==> config.mk <==
export PLATFORM = ihp-sg13g2
export DESIGN_NAME = seq_bit_serializer
export DESIGN_NICKNAME = d
export VERILOG_FILES = /design/src/rtl/seq_bit_serializer.sv
export SDC_FILE = /design/constraint.sdc
export NUM_CORES = 1
export LEC_CHECK = 0
export BUFFER_PORTS_ARGS = -buffer_cell sg13g2_buf_2
export CORE_MARGIN = 22
export CORE_UTILIZATION = 40
export CTS_BUF_LIST = sg13g2_buf_8
export DETAILED_ROUTE_END_ITERATION = 8
export SYNTH_ARGS = -nofsm -noshare
export SYNTH_HDL_FRONTEND = slang
export SYNTH_SLANG_ARGS = --single-unit
==> constraint.sdc <==
create_clock -name clk -period 1 [get_ports clk]
set_input_delay 0.1 -clock clk [delete_from_list [all_inputs] [get_ports clk]]
set_output_delay 0.1 -clock clk [all_outputs]
set_load 0.1 [all_outputs]
==> src/rtl/seq_bit_serializer.sv <==
// Parallel-to-serial front end feeding the detector's serial input X, one bit per clock.
// Define SER_PARITY_EN to append an even-parity cycle after every word.
module seq_bit_serializer #(
   parameter int DATA_W    = 8,
   parameter bit MSB_FIRST = 1'b1,
   parameter bit IDLE_BIT  = 1'b0,
   localparam int CW       = $clog2(DATA_W + 1)
) (
   input  logic              clk,
   input  logic              rst,
   input  logic [DATA_W-1:0] in_data,
   input  logic [CW-1:0]     in_len,
   input  logic              in_valid,
   output logic              in_ready,
   output logic              X,
   output logic              x_valid,
   output logic              frame_done,
   output logic              busy
);

   typedef enum logic [1:0] {IDLE, SHIFT, PARITY} state_t;

   state_t            state, state_n;
   logic [DATA_W-1:0] sreg, sreg_n;
   logic [CW-1:0]     cnt, cnt_n, len_eff;
   logic              x_n, xv_n, fd_n, busy_n;
   logic              accept, last_bit;
`ifdef SER_PARITY_EN
   logic              par, par_n;
`endif

   function automatic logic head(input logic [DATA_W-1:0] v);
      return MSB_FIRST ? v[DATA_W-1] : v[0];
   endfunction

   assign last_bit = (state == SHIFT) && (cnt == CW'(1));

   // Ready opens in the final cycle of a word so the next word follows with no gap.
`ifdef SER_PARITY_EN
   assign in_ready = !rst && ((state == IDLE) || (state == PARITY));
`else
   assign in_ready = !rst && ((state == IDLE) || last_bit);
`endif

   assign accept  = in_valid && in_ready;
   assign len_eff = ((in_len == '0) || (in_len > CW'(DATA_W))) ? CW'(DATA_W) : in_len;

   // NOTE: every variable gets a default at the top of always_comb; a missing branch would infer a latch.
   always_comb begin
      state_n = state;
      sreg_n  = sreg;
      cnt_n   = cnt;
`ifdef SER_PARITY_EN
      par_n   = par;
`endif
      if (accept) begin
         state_n = SHIFT;
         // MSB-first words are left-aligned so the head is always bit DATA_W-1.
         sreg_n  = MSB_FIRST ? (in_data << (DATA_W - int'(len_eff))) : in_data;
         cnt_n   = len_eff;
`ifdef SER_PARITY_EN
         par_n   = head(sreg_n);
`endif
      end else begin
         case (state)
            SHIFT: begin
               if (last_bit) begin
`ifdef SER_PARITY_EN
                  state_n = PARITY;
`else
                  state_n = IDLE;
`endif
                  cnt_n   = '0;
               end else begin
                  sreg_n = MSB_FIRST ? (sreg << 1) : (sreg >> 1);
                  cnt_n  = cnt - CW'(1);
`ifdef SER_PARITY_EN
                  par_n  = par ^ head(sreg_n);
`endif
               end
            end
            default: state_n = IDLE;
         endcase
      end

      x_n    = IDLE_BIT;
      fd_n   = 1'b0;
      xv_n   = (state_n != IDLE);
      busy_n = (state_n != IDLE);
      if (state_n == SHIFT) begin
         x_n = head(sreg_n);
`ifndef SER_PARITY_EN
         fd_n = (cnt_n == CW'(1));
`endif
      end
`ifdef SER_PARITY_EN
      if (state_n == PARITY) begin
         x_n  = par;
         fd_n = 1'b1;
      end
`endif
   end

   // NOTE: sequential state uses non-blocking assignments so every flop samples pre-edge values.
   always_ff @(posedge clk) begin
      if (rst) begin
         state      <= IDLE;
         sreg       <= '0;
         cnt        <= '0;
         X          <= IDLE_BIT;
         x_valid    <= 1'b0;
         frame_done <= 1'b0;
         busy       <= 1'b0;
`ifdef SER_PARITY_EN
         par        <= 1'b0;
`endif
      end else begin
         state      <= state_n;
         sreg       <= sreg_n;
         cnt        <= cnt_n;
         X          <= x_n;
         x_valid    <= xv_n;
         frame_done <= fd_n;
         busy       <= busy_n;
`ifdef SER_PARITY_EN
         par        <= par_n;
`endif
      end
   end

endmodule

==> out/qor.log, run 1 <==
INFO  outcome        run_status=finished with violations
INFO  outcome        violated_checks=setup timing
INFO  power          clock_power_share=22.1%
INFO  sta            clock_skew=0.499ps
INFO  layout         regArea=691squm
INFO  layout         fillCellCount=282
INFO  drt            metal2_length=2270microns
INFO  sta            timing.max_slew.rel_slack=91.4%
INFO  layout         area.growth.synth_to_final=34.2%
INFO  sta            worst_pin_slew=216ps
INFO  min_path       timing.hold.worst.start=in_data[3]
INFO  sta            timing.final.ws_setup=-5.31ps
INFO  clock_network  clock_tree_from_tritoncts=done
INFO  power          power=1.61mW
INFO  drt            detailroute.wirelength.metal4=238microns
INFO  clock_network  worst_setup_hold_path_clk_slew=30ps
INFO  place          numPortBuffers=19
INFO  place          dp_cells=198
INFO  power          p_sw_share=23.2%
INFO  floorplanning  die-width=115microns
INFO  floorplanning  design.portCount=20
INFO  clock_network  cts-buffers-inserted=3
INFO  sta            post-route-min-period=1010ps
INFO  setup_path     worstReg2RegEnd=sreg[6]$_SDFFE_PP0P_
INFO  clock_network  clock-sinks=14
INFO  power          total_leakage_power=145nW
INFO  setup_path     worst_ep_required_time=1010ps
INFO  place          gp_congestion=0.535
INFO  layout         post_layout_nonfiller_instances=211
INFO  clock_network  clockRootBuffer=sg13g2_buf_8
INFO  sta            achievable-frequency=995MHz
INFO  drt            route.vias.total=1188
INFO  global_route   grt_pass1_wl=7000microns
INFO  power          combPwrFrac=26.3%
INFO  setup_path     critical_path_arrival=1020ps
INFO  drt            totalWireLength=4470microns
INFO  place          dp.final_hpwl=3500microns
INFO  drt            vias_per_cell=5.63
INFO  global_route   globalRoute.totalOverflow=0
INFO  floorplanning  rows=18
INFO  layout         multi_input_gate_area_in_the_final_layout=1220squm
INFO  power          power.switching=375uW
INFO  drt            drt-wirelength-per-cell=21.2microns
INFO  power          power.density_cell_area=597nW/um^2
INFO  layout         fin_nets=227
INFO  setup_path     cp-start-kind=register
INFO  setup_path     reg2regPathDepth=7
INFO  global_route   antenna_found_initial=0
INFO  job            max-cap-violations=0
INFO  synth          synth_simple_gate_area_share=27.2%
INFO  drt            dr.pass1.iters=4
INFO  floorplanning  core=4800squm
INFO  min_path       holdPathEnd=sreg[3]$_SDFFE_PP0P_
INFO  layout         final_layout_size_suffix_gt1_share=25.1%
INFO  sta            report.final.slew_viol_count=0
INFO  drt            number_of_design_rule_violations_left_by_the_first_detailed_router_iteration=85
INFO  power          internal_power_consumption=1.24mW
INFO  synth          seq_area_frac_synth=34.1%
INFO  power          seqPwrFrac=51.7%
INFO  synth          post_synth_instance_area=2010squm
INFO  setup_path     critical_path_class=reg2reg
INFO  setup_path     highest_net_fanout_along_the_worst_path=5
INFO  global_route   grt_start_max_net_pins=9
INFO  sta            setup_viol=4
INFO  setup_path     crit_path_end_kind=register
INFO  setup_path     reg2reg_setup_slack=-5ps
INFO  sta            drv_fanout=0
INFO  sta            rsz_0062_raised_after_global_routing=true
INFO  clock_network  ctsHtreeMaxLevel=1
INFO  synth          synth_xor_xnor_area_share=2.16%
INFO  clock_network  clockBufferDepth=2
INFO  floorplanning  chipHeight=115microns
INFO  synth          synth_mux_area_share=11.1%
INFO  drt            metal3RoutedLength=1970microns
INFO  global_route   first_global_vias=1197
INFO  floorplanning  well_tap_count=0
INFO  synth          synth.avg_cell_area=14.2squm
INFO  synth          post_synthesis_cells=142
INFO  drt            number_of_remaining_drc_errors=0
INFO  min_path       min_path_type=in2reg
INFO  floorplanning  die_area=13200squm
INFO  synth          synth_comb_area_leader=simple AND/OR/NAND/NOR gates
INFO  global_route   combined_global_route_utilization_of_all_metal_layers=4.76%
INFO  synth          register_bit_count_reported_by_yosys=14
INFO  synth          synth.lib_cells_used.distinct=33
INFO  clock_network  insertion_delay=130ps
INFO  layout         antenna_cells=0
INFO  setup_path     r2r-start=cnt[2]$_SDFF_PP0_
INFO  sta            finalHoldViolations=0
INFO  sta            final_min_period_over_clock_period=101%
INFO  drt            drtAntennaViolNets=0
INFO  clock_network  holdBufCountCts=0
INFO  synth          synth-compound-area-share=17.7%
INFO  synth          ys.warnings.count=1
INFO  min_path       hold_path_depth=3
INFO  power          vdd_drop_max=0.00437V
INFO  floorplanning  initial_utilization=42.0%
[flip-flops by register name, indices dropped and copies added (netlist names)]
signal	count
state	1
X	1
frame_done	1
cnt	4
sreg	7
[per-layer routing]
layer,global-route usage (%),part of all wire (%),up-vias
Metal5,0,0,-
Metal4,0.113,5.3,0
Metal3,7.41,44,46
Metal2,12.1,51,510
Metal1,-,-,632
[critical path, stage by stage, from the launching register on]
cell and delay [ps]:
sg13g2_dfrbpq_2 180, sg13g2_or2_2 140, sg13g2_o21ai_1 80, sg13g2_buf_2 120, sg13g2_buf_8 90, sg13g2_nand3_1 90, sg13g2_a21oi_2 100, sg13g2_a21o_1 80
[area by class of cell]
class / instances / area share, %
clock buffer: 3 / 2.62
clock inverter: 1 / 0.201
inverter: 11 / 2.35
multi-input combinational: 109 / 45.0
sequential: 14 / 25.6
tie: 14 / 3.76
timing repair buffer: 59 / 20.5
[cell families after synthesis]
kind of cell,after synthesis
multiplexers,10
flip-flops,14
buffers and inverters,18
other,1
AND/OR/NAND/NOR,61
AO/OA/AOI/OAI,35
XOR/XNOR,3
[repair_timing]
action                                  4_1_cts  5_1_grt
setup buffers                                 6        3
gates resized for setup                       8        7
pin swaps                                     2        8
endpoints found under the setup margin        4        8
[worst max-delay path by stage]
| stage | startpoint | cells after the start | end | slack (ps) |
|---|---|---|---|---|
| finish | cnt[2]$_SDFF_PP0_ | 7 | sreg[6]$_SDFFE_PP0P_ | -5 |
| global route | cnt[3]$_SDFF_PP0_ | 7 | sreg[6]$_SDFFE_PP0P_ | -80 |
| CTS | cnt[0]$_SDFF_PP0_ | 6 | frame_done$_SDFF_PP0_ | -0.009 |
| detailed placement | in_len[1] | 7 | sreg[4]$_SDFFE_PP0P_ | -50 |
| global placement | in_len[1] | 7 | sreg[4]$_SDFFE_PP0P_ | -40 |
| floorplan | state[0]$_SDFF_PP0_ | 5 | sreg[0]$_SDFFE_PP0P_ | -150 |
[through the flow]
step | worst slack, ps | setup TNS [ps] | utilization [%] | instance area (sq um) | hold WS [ps]
6_report | -5.31 | -11.8 | 56.3 | 2700 | 227
5_1_grt | -79.8 | -451 | 56.3 | 2700 | 247
4_1_cts | -0.00866 | -0.00866 | 55.2 | 2650 | 224
3_5_place_dp | -46.0 | -135 | 52.1 | 2500 | 311
3_3_place_gp | -44.8 | -79.5 | 52.1 | 2500 | 291
2_1_floorplan | -146 | -151 | - | 2140 | 154
[layout by cell type, fill, tap and decap left out, drive strengths merged, types with 2 or more instances in the layout]
cell type	n
nor4	3
a21oi	12
and3	3
or2	3
nand2b	9
nand3	3
a221oi	3
mux4	2
o21ai	13
nor3	7
nor2b	4
and2	5
nand2	4
nor2	18
mux2	8
inv	12
buf	62
tiehi	14
xnor2	2
dfrbpq	14
a21o	3
a22oi	4
[power by group through the flow]
stage	sequential, mW	clock [mW]	combinational, mW
floorplan	0.865	0	0.236
global placement	0.839	0	0.376
detailed placement	0.840	0	0.382
CTS	0.833	0.366	0.405
global route	0.836	0.391	0.461
finish	0.834	0.356	0.424
[cell usage after synthesis (all sizes together)]
cell	instances	share of area (%)
buf	7	4.3
nor2	18	6.7
nor4	3	1.6
mux4	2	3.8
and3	3	1.9
nor3	7	3.5
or2	3	1.4
nand2b	9	4.1
a22oi	4	2.2
a21oi	12	5.7
nand3	3	1.4
nand2	4	1.4
o21ai	13	5.9
xor2	1	0.72
dfrbpq	14	34
nor2b	4	1.8
a221oi	3	2.2
nand4	1	0.54
xnor2	2	1.4
and2	5	2.3
a21o	3	1.9
nand3b	1	0.63
inv	11	3.1
mux2	8	7.3
tiehi	1	0.36
No activity file was read; power rests on OpenSTA's default activity.
==> run 2: changes to the inputs <==
--- a/config.mk
+++ b/config.mk
@@ -10,6 +10,7 @@
 export CORE_UTILIZATION = 40
 export CTS_BUF_LIST = sg13g2_buf_8
 export DETAILED_ROUTE_END_ITERATION = 8
+export SKIP_CTS_REPAIR_TIMING = 1
 export SYNTH_ARGS = -nofsm -noshare
 export SYNTH_HDL_FRONTEND = slang
 export SYNTH_SLANG_ARGS = --single-unit
==> out/qor.log, run 2 (same netlist as run 1, synthesis figures left out) <==
INFO  clock_network  clock_tree_from_tritoncts=done
INFO  layout         final_common_cell=sg13g2_buf_1
INFO  global_route   first_global_vias=1176 [-1.8%]
INFO  drt            totalWireLength=4440microns [-0.74%]
INFO  global_route   grt_pass1_wl=6900microns [-1.4%]
INFO  layout         fin_nets=225 [-0.88%]
INFO  sta            finalHoldViolations=0 [unchanged]
INFO  min_path       hold_path_depth=3 [unchanged]
INFO  setup_path     critical_path_class=reg2reg
INFO  global_route   grt_start_max_net_pins=9 [unchanged]
INFO  drt            detailroute.wirelength.metal4=129microns [-46%]
INFO  drt            drt-wirelength-per-cell=21.2microns [+0.21%]
INFO  clock_network  clock-sinks=14 [unchanged]
INFO  drt            metal3RoutedLength=1970microns [about the same]
INFO  floorplanning  design.portCount=20 [unchanged]
INFO  layout         largest-register=sreg
INFO  clock_network  insertion_delay=130ps [about the same]
INFO  clock_network  worst_setup_hold_path_clk_slew=30ps [about the same]
INFO  setup_path     reg2reg_setup_slack=-60ps [-60 ps]
INFO  place          dp_cells=198 [unchanged]
INFO  setup_path     crit_path_end_kind=register
INFO  floorplanning  die_area=13200squm [unchanged]
INFO  floorplanning  chipHeight=115microns [unchanged]
INFO  drt            dr.pass1.iters=4 [unchanged]
INFO  place          gp_congestion=0.535 [unchanged]
INFO  setup_path     r2r-start=cnt[2]$_SDFF_PP0_
INFO  setup_path     highest_net_fanout_along_the_worst_path=5 [unchanged]
INFO  drt            metal2_length=2340microns [+3.3%]
INFO  sta            finalHoldWorstSlack=224ps [-3.60 ps]
INFO  floorplanning  well_tap_count=0 [unchanged]
INFO  drt            drtAntennaViolNets=0 [unchanged]
INFO  layout         fillCellCount=287 [+1.8%]
INFO  drt            vias_per_cell=5.71 [+1.5%]
INFO  setup_path     worst_ep_required_time=1010ps [about the same]
INFO  power          vdd_drop_max=0.00329V [-25%]
INFO  place          numPortBuffers=19 [unchanged]
INFO  min_path       holdPathEnd=sreg[3]$_SDFFE_PP0P_
INFO  sta            setup_viol=4 [unchanged]
INFO  setup_path     cp-start-kind=register
INFO  setup_path     critical_path_arrival=1070ps [+50 ps]
INFO  drt            number_of_remaining_drc_errors=0 [unchanged]
INFO  sta            report.final.slew_viol_count=0 [unchanged]
INFO  sta            rsz_0062_raised_after_global_routing=true
INFO  job            max-cap-violations=0 [unchanged]
INFO  layout         most-common-layout-cells=sg13g2_buf_1, sg13g2_buf_2, sg13g2_nor2_1
INFO  sta            clock_skew=0.995ps [+0.497 ps]
INFO  layout         area.growth.synth_to_final=33.9%
INFO  power          power.density_cell_area=598nW/um^2 [+0.15%]
INFO  global_route   antenna_found_initial=0 [unchanged]
INFO  power          total_leakage_power=145nW [-0.45%]
INFO  outcome        run_status=finished with violations
INFO  floorplanning  initial_utilization=42.0% [unchanged]
INFO  setup_path     reg2regPathDepth=6 [-1]
INFO  min_path       timing.hold.worst.start=in_data[3]
INFO  min_path       min_path_type=in2reg
INFO  sta            achievable-frequency=942MHz [-5.3%]
INFO  sta            post-route-min-period=1060ps [+56.6 ps]
INFO  clock_network  ctsHtreeMaxLevel=1 [unchanged]
INFO  floorplanning  die-width=115microns [unchanged]
INFO  clock_network  cts-buffers-inserted=3 [unchanged]
INFO  layout         final_layout_size_suffix_gt1_share=23.0% [-2.2 points]
INFO  layout         antenna_cells=0 [unchanged]
INFO  layout         layout_top_registers=sreg (7), cnt (4)
INFO  clock_network  clockBufferDepth=2 [unchanged]
INFO  sta            final_min_period_over_clock_period=106% [+5.7 points]
INFO  floorplanning  rows=18 [unchanged]
INFO  sta            timing.max_slew.rel_slack=91.4% [about the same]
INFO  sta            drv_fanout=0 [unchanged]
INFO  clock_network  clockRootBuffer=sg13g2_buf_8
INFO  outcome        violated_checks=setup timing
INFO  setup_path     worstReg2RegEnd=sreg[5]$_SDFFE_PP0P_
INFO  drt            number_of_design_rule_violations_left_by_the_first_detailed_router_iteration=77 [-9.4%]
INFO  layout         post_layout_nonfiller_instances=209 [-0.95%]
INFO  drt            route.vias.total=1194 [+0.51%]
INFO  global_route   globalRoute.totalOverflow=0 [unchanged]
INFO  power          power=1.61mW [-0.12%]
INFO  global_route   combined_global_route_utilization_of_all_metal_layers=4.68% [-0.081 points]
INFO  sta            timing.final.ws_setup=-61.9ps [-56.6 ps]
INFO  layout         largest_register_ffs=7 [unchanged]
INFO  place          dp.final_hpwl=3500microns [unchanged]
INFO  floorplanning  core=4800squm [unchanged]
INFO  sta            worst_pin_slew=216ps [-0.00453 ps]
==> run 2: worst max-delay path, cell delays in order, from the launching register on <==
cell,delay [ps]
sg13g2_dfrbpq_2,180
sg13g2_or2_2,140
sg13g2_o21ai_1,90
sg13g2_buf_2,140
sg13g2_mux2_2,200
sg13g2_a221oi_1,130
sg13g2_nor3_1,60
==> run 2: layout make-up <==
type	count	area [sq um]	share of cell area, %
multi-input combinational	109	1200	44.7
tie	14	102	3.77
sequential	14	691	25.6
inverter	11	63.5	2.36
clock inverter	1	5.44	0.202
timing repair buffer	57	559	20.7
clock buffer	3	70.8	2.62
==> run 2: through the flow <==
stage,utilization [%],setup WS (ps),setup TNS [ps],area [sq um]
final,56.2,-61.9,-79.7,2700
after global routing,56.2,-107,-418,2700
after CTS,53.7,-89.0,-107,2580
after detailed placement,52.1,-46.0,-135,2500
after global placement,52.1,-44.8,-79.5,2500
after floorplan,-,-146,-151,2140
==> run 2: report_power, final <==
| part | total [mW] | switching, mW | internal (mW) |
|---|---|---|---|
| registers | 0.834 | 0.0161 | 0.818 |
| logic | 0.425 | 0.227 | 0.198 |
| clock network | 0.353 | 0.129 | 0.224 |
==> run 2: per-layer routing <==
metal   part of all wire [%]  vias up  GRT usage (%)
Metal3                    44       35           7.44
Metal1                     -      630              -
Metal5                     0        -              0
Metal2                    53      529           11.8
Metal4                   2.9        0              0
==> run 2: how the worst max path moves through the flow <==
stage          slack, ps                start                   end
6_report             -60    cnt[2]$_SDFF_PP0_  sreg[5]$_SDFFE_PP0P_
4_1_cts              -90    cnt[1]$_SDFF_PP0_              in_ready
3_5_place_dp         -50            in_len[1]  sreg[4]$_SDFFE_PP0P_
5_1_grt             -110    cnt[3]$_SDFF_PP0_  sreg[5]$_SDFFE_PP0P_
3_3_place_gp         -40            in_len[1]  sreg[4]$_SDFFE_PP0P_
2_1_floorplan       -150  state[0]$_SDFF_PP0_  sreg[0]$_SDFFE_PP0P_
==> run 3: changes to the inputs <==
--- a/config.mk
+++ b/config.mk
@@ -6,10 +6,13 @@
 export NUM_CORES = 1
 export LEC_CHECK = 0
 export BUFFER_PORTS_ARGS = -buffer_cell sg13g2_buf_2
+export CELL_PAD_IN_SITES_DETAIL_PLACEMENT = 1
+export CELL_PAD_IN_SITES_GLOBAL_PLACEMENT = 1
 export CORE_MARGIN = 22
 export CORE_UTILIZATION = 40
 export CTS_BUF_LIST = sg13g2_buf_8
 export DETAILED_ROUTE_END_ITERATION = 8
+export PLACE_DENSITY = 0.8
 export SKIP_CTS_REPAIR_TIMING = 1
 export SYNTH_ARGS = -nofsm -noshare
 export SYNTH_HDL_FRONTEND = slang
==> out/qor.log, run 3 (same netlist as run 1, synthesis figures left out) <==
INFO  sta            report.final.slew_viol_count=0 [unchanged]
INFO  setup_path     reg2regPathDepth=6 [unchanged]
INFO  setup_path     highest_net_fanout_along_the_worst_path=5 [unchanged]
INFO  power          clock_power_share=21.9% [about the same]
INFO  drt            totalWireLength=5020microns [+13%]
INFO  min_path       timing.hold.worst.start=in_data[3]
INFO  power          power.density_cell_area=601nW/um^2 [+0.51%]
INFO  floorplanning  rows=18 [unchanged]
INFO  setup_path     crit_path_end_kind=register
INFO  setup_path     reg2reg_setup_slack=-70ps [about the same]
INFO  layout         area.growth.synth_to_final=34.5%
INFO  setup_path     critical_path_class=reg2reg
INFO  clock_network  clock-sinks=14 [unchanged]
INFO  drt            number_of_design_rule_violations_left_by_the_first_detailed_router_iteration=44 [-43%]
INFO  clock_network  clockBufferDepth=2 [unchanged]
INFO  drt            metal2_length=2690microns [+15%]
INFO  layout         largest-register=sreg
INFO  power          total_leakage_power=120nW [-17%]
INFO  global_route   globalRoute.totalOverflow=0 [unchanged]
INFO  floorplanning  design.portCount=20 [unchanged]
INFO  layout         final_common_cell=sg13g2_buf_1
INFO  drt            drt-wirelength-per-cell=23.6microns [+11%]
INFO  power          combPwrFrac=26.7% [+0.3 points]
INFO  clock_network  ctsHtreeMaxLevel=1 [unchanged]
INFO  global_route   first_global_vias=1275 [+8.4%]
INFO  sta            setup_viol=7 [+3]
INFO  sta            timing.max_slew.rel_slack=90.5% [-0.88 points]
INFO  layout         largest_register_ffs=7 [unchanged]
INFO  floorplanning  well_tap_count=0 [unchanged]
INFO  floorplanning  die-width=115microns [unchanged]
INFO  global_route   grt_pass1_wl=7600microns [+10%]
INFO  global_route   combined_global_route_utilization_of_all_metal_layers=5.28% [+0.60 points]
INFO  sta            drv_fanout=0 [unchanged]
INFO  place          gp_congestion=0.528 [-1.3%]
INFO  layout         fin_nets=229 [+1.8%]
INFO  layout         layout_top_registers=sreg (7), cnt (4)
INFO  sta            finalHoldViolations=0 [unchanged]
INFO  sta            timing.final.ws_setup=-73.6ps [-11.7 ps]
INFO  power          seqPwrFrac=51.3% [-0.4 points]
INFO  setup_path     crit_chain=or2_2 > o21ai_1 > buf_2 > mux2_2 > a221oi_1 > nor3_1
INFO  power          internal_power_consumption=1.23mW [-0.44%]
INFO  floorplanning  chipHeight=115microns [unchanged]
INFO  clock_network  clock_tree_from_tritoncts=done
INFO  min_path       hold_path_depth=3 [unchanged]
INFO  drt            drtAntennaViolNets=0 [unchanged]
INFO  global_route   antenna_found_initial=0 [unchanged]
INFO  sta            clock_skew=2.74ps [+1.75 ps]
INFO  global_route   grtUsagemetal4=0.301% [+0.30 points]
INFO  setup_path     critical_path_arrival=1080ps [about the same]
INFO  outcome        run_status=finished with violations
INFO  clock_network  cts-buffers-inserted=3 [unchanged]
INFO  drt            vias_per_cell=5.67 [-0.81%]
INFO  outcome        violated_checks=setup timing
INFO  drt            metal3RoutedLength=2210microns [+12%]
INFO  place          dpl_cell_area=2480squm [-0.80%]
INFO  sta            finalHoldWorstSlack=231ps [+7.21 ps]
INFO  sta            post-route-min-period=1070ps [+11.7 ps]
INFO  global_route   grt_start_max_net_pins=9 [unchanged]
INFO  global_route   top_usage_layer=Metal2
INFO  sta            final_min_period_over_clock_period=107% [+1.2 points]
INFO  global_route   grtUsagemetal3=8.00% [+0.56 points]
INFO  floorplanning  die_area=13200squm [unchanged]
INFO  layout         antenna_cells=0 [unchanged]
INFO  power          power=1.63mW [+0.98%]
INFO  global_route   groute.layer.metal2.usage=13.6% [+1.7 points]
INFO  min_path       min_path_type=in2reg
INFO  setup_path     worst_ep_required_time=1000ps [about the same]
INFO  setup_path     cp-start-kind=register
INFO  layout         fillCellCount=362 [+26%]
INFO  setup_path     r2r-start=cnt[2]$_SDFF_PP0_
INFO  sta            worst_pin_slew=238ps [+21.9 ps]
INFO  power          power.switching=393uW [+5.7%]
INFO  clock_network  insertion_delay=130ps [about the same]
INFO  drt            number_of_remaining_drc_errors=0 [unchanged]
INFO  place          numPortBuffers=19 [unchanged]
INFO  floorplanning  initial_utilization=42.0% [unchanged]
INFO  layout         final_layout_size_suffix_gt1_share=26.8% [+3.8 points]
INFO  clock_network  worst_setup_hold_path_clk_slew=30ps [about the same]
INFO  sta            achievable-frequency=931MHz [-1.1%]
INFO  sta            rsz_0062_raised_after_global_routing=true
INFO  clock_network  clockRootBuffer=sg13g2_buf_8
INFO  power          vdd_drop_max=0.00659V [+100%]
INFO  power          p_sw_share=24.1% [+1.1 points]
INFO  setup_path     setup.worst_path.start=cnt[2]$_SDFF_PP0_
INFO  drt            route.vias.total=1207 [+1.1%]
INFO  min_path       holdPathEnd=sreg[3]$_SDFFE_PP0P_
INFO  drt            detailroute.wirelength.metal4=122microns [-5.4%]
INFO  setup_path     slowest_delay=200ps [about the same]
INFO  layout         most-common-layout-cells=sg13g2_buf_1, sg13g2_buf_2, sg13g2_tiehi
INFO  setup_path     worstReg2RegEnd=sreg[5]$_SDFFE_PP0P_
INFO  floorplanning  core=4800squm [unchanged]
INFO  place          dp.final_hpwl=3950microns [+13%]
INFO  layout         final_cell_area=2710squm [+0.47%]
INFO  drt            dr.pass1.iters=4 [unchanged]
INFO  job            max-cap-violations=0 [unchanged]
INFO  setup_path     critical_path_cell_with_the_highest_stage_delay=sg13g2_mux2_2
run 3: layer usage:
metal,share of wire (%),up-vias
Metal1,-,636
Metal2,54,556
Metal3,44,15
Metal4,2.4,0
Metal5,0,-
run 3: per-stage QoR:
step	worst slack (ps)	instances	util, %	TNS [ps]
floorplan	-146	155	-	-151
global placement	-29.7	198	51.7	-61.1
detailed placement	-69.8	198	51.7	-318
CTS	-87.3	202	53.3	-351
global route	-141	213	56.4	-930
finish	-73.6	213	56.4	-242
run 3: area by class of cell:
class | instances | area [sq um] | area share (%)
sequential | 14 | 693 | 25.6
timing repair buffer | 61 | 541 | 20.0
clock buffer | 3 | 70.8 | 2.61
multi-input combinational | 109 | 1230 | 45.5
tie | 14 | 102 | 3.75
inverter | 11 | 65.3 | 2.41
clock inverter | 1 | 5.44 | 0.201
run 3: worst max-delay path by stage:
stage,to,slack [ps],depth (start not counted)
3_3_place_gp,sreg[6]$_SDFFE_PP0P_,-30,7
3_5_place_dp,sreg[4]$_SDFFE_PP0P_,-70,7
5_1_grt,sreg[5]$_SDFFE_PP0P_,-140,6
4_1_cts,in_ready,-90,6
2_1_floorplan,sreg[0]$_SDFFE_PP0P_,-150,5
6_report,sreg[5]$_SDFFE_PP0P_,-70,6
run 3: worst max-delay path, delay by kind of cell (launching register included):
family                 cells  cell delay (ps)
muxes                      1              200
and+or+nand+nor            2              210
AOI/OAI and AO/OA          2              220
DFF                        1              180
buffers and inverters      1              140
run 3: power groups by stage:
stage          Combinational [mW]  Sequential, mW  Clock (mW)
2_1_floorplan               0.236           0.865           0
3_3_place_gp                0.367           0.840           0
3_5_place_dp                0.381           0.842           0
4_1_cts                     0.385           0.835       0.369
5_1_grt                     0.473           0.839       0.391
6_report                    0.435           0.836       0.357
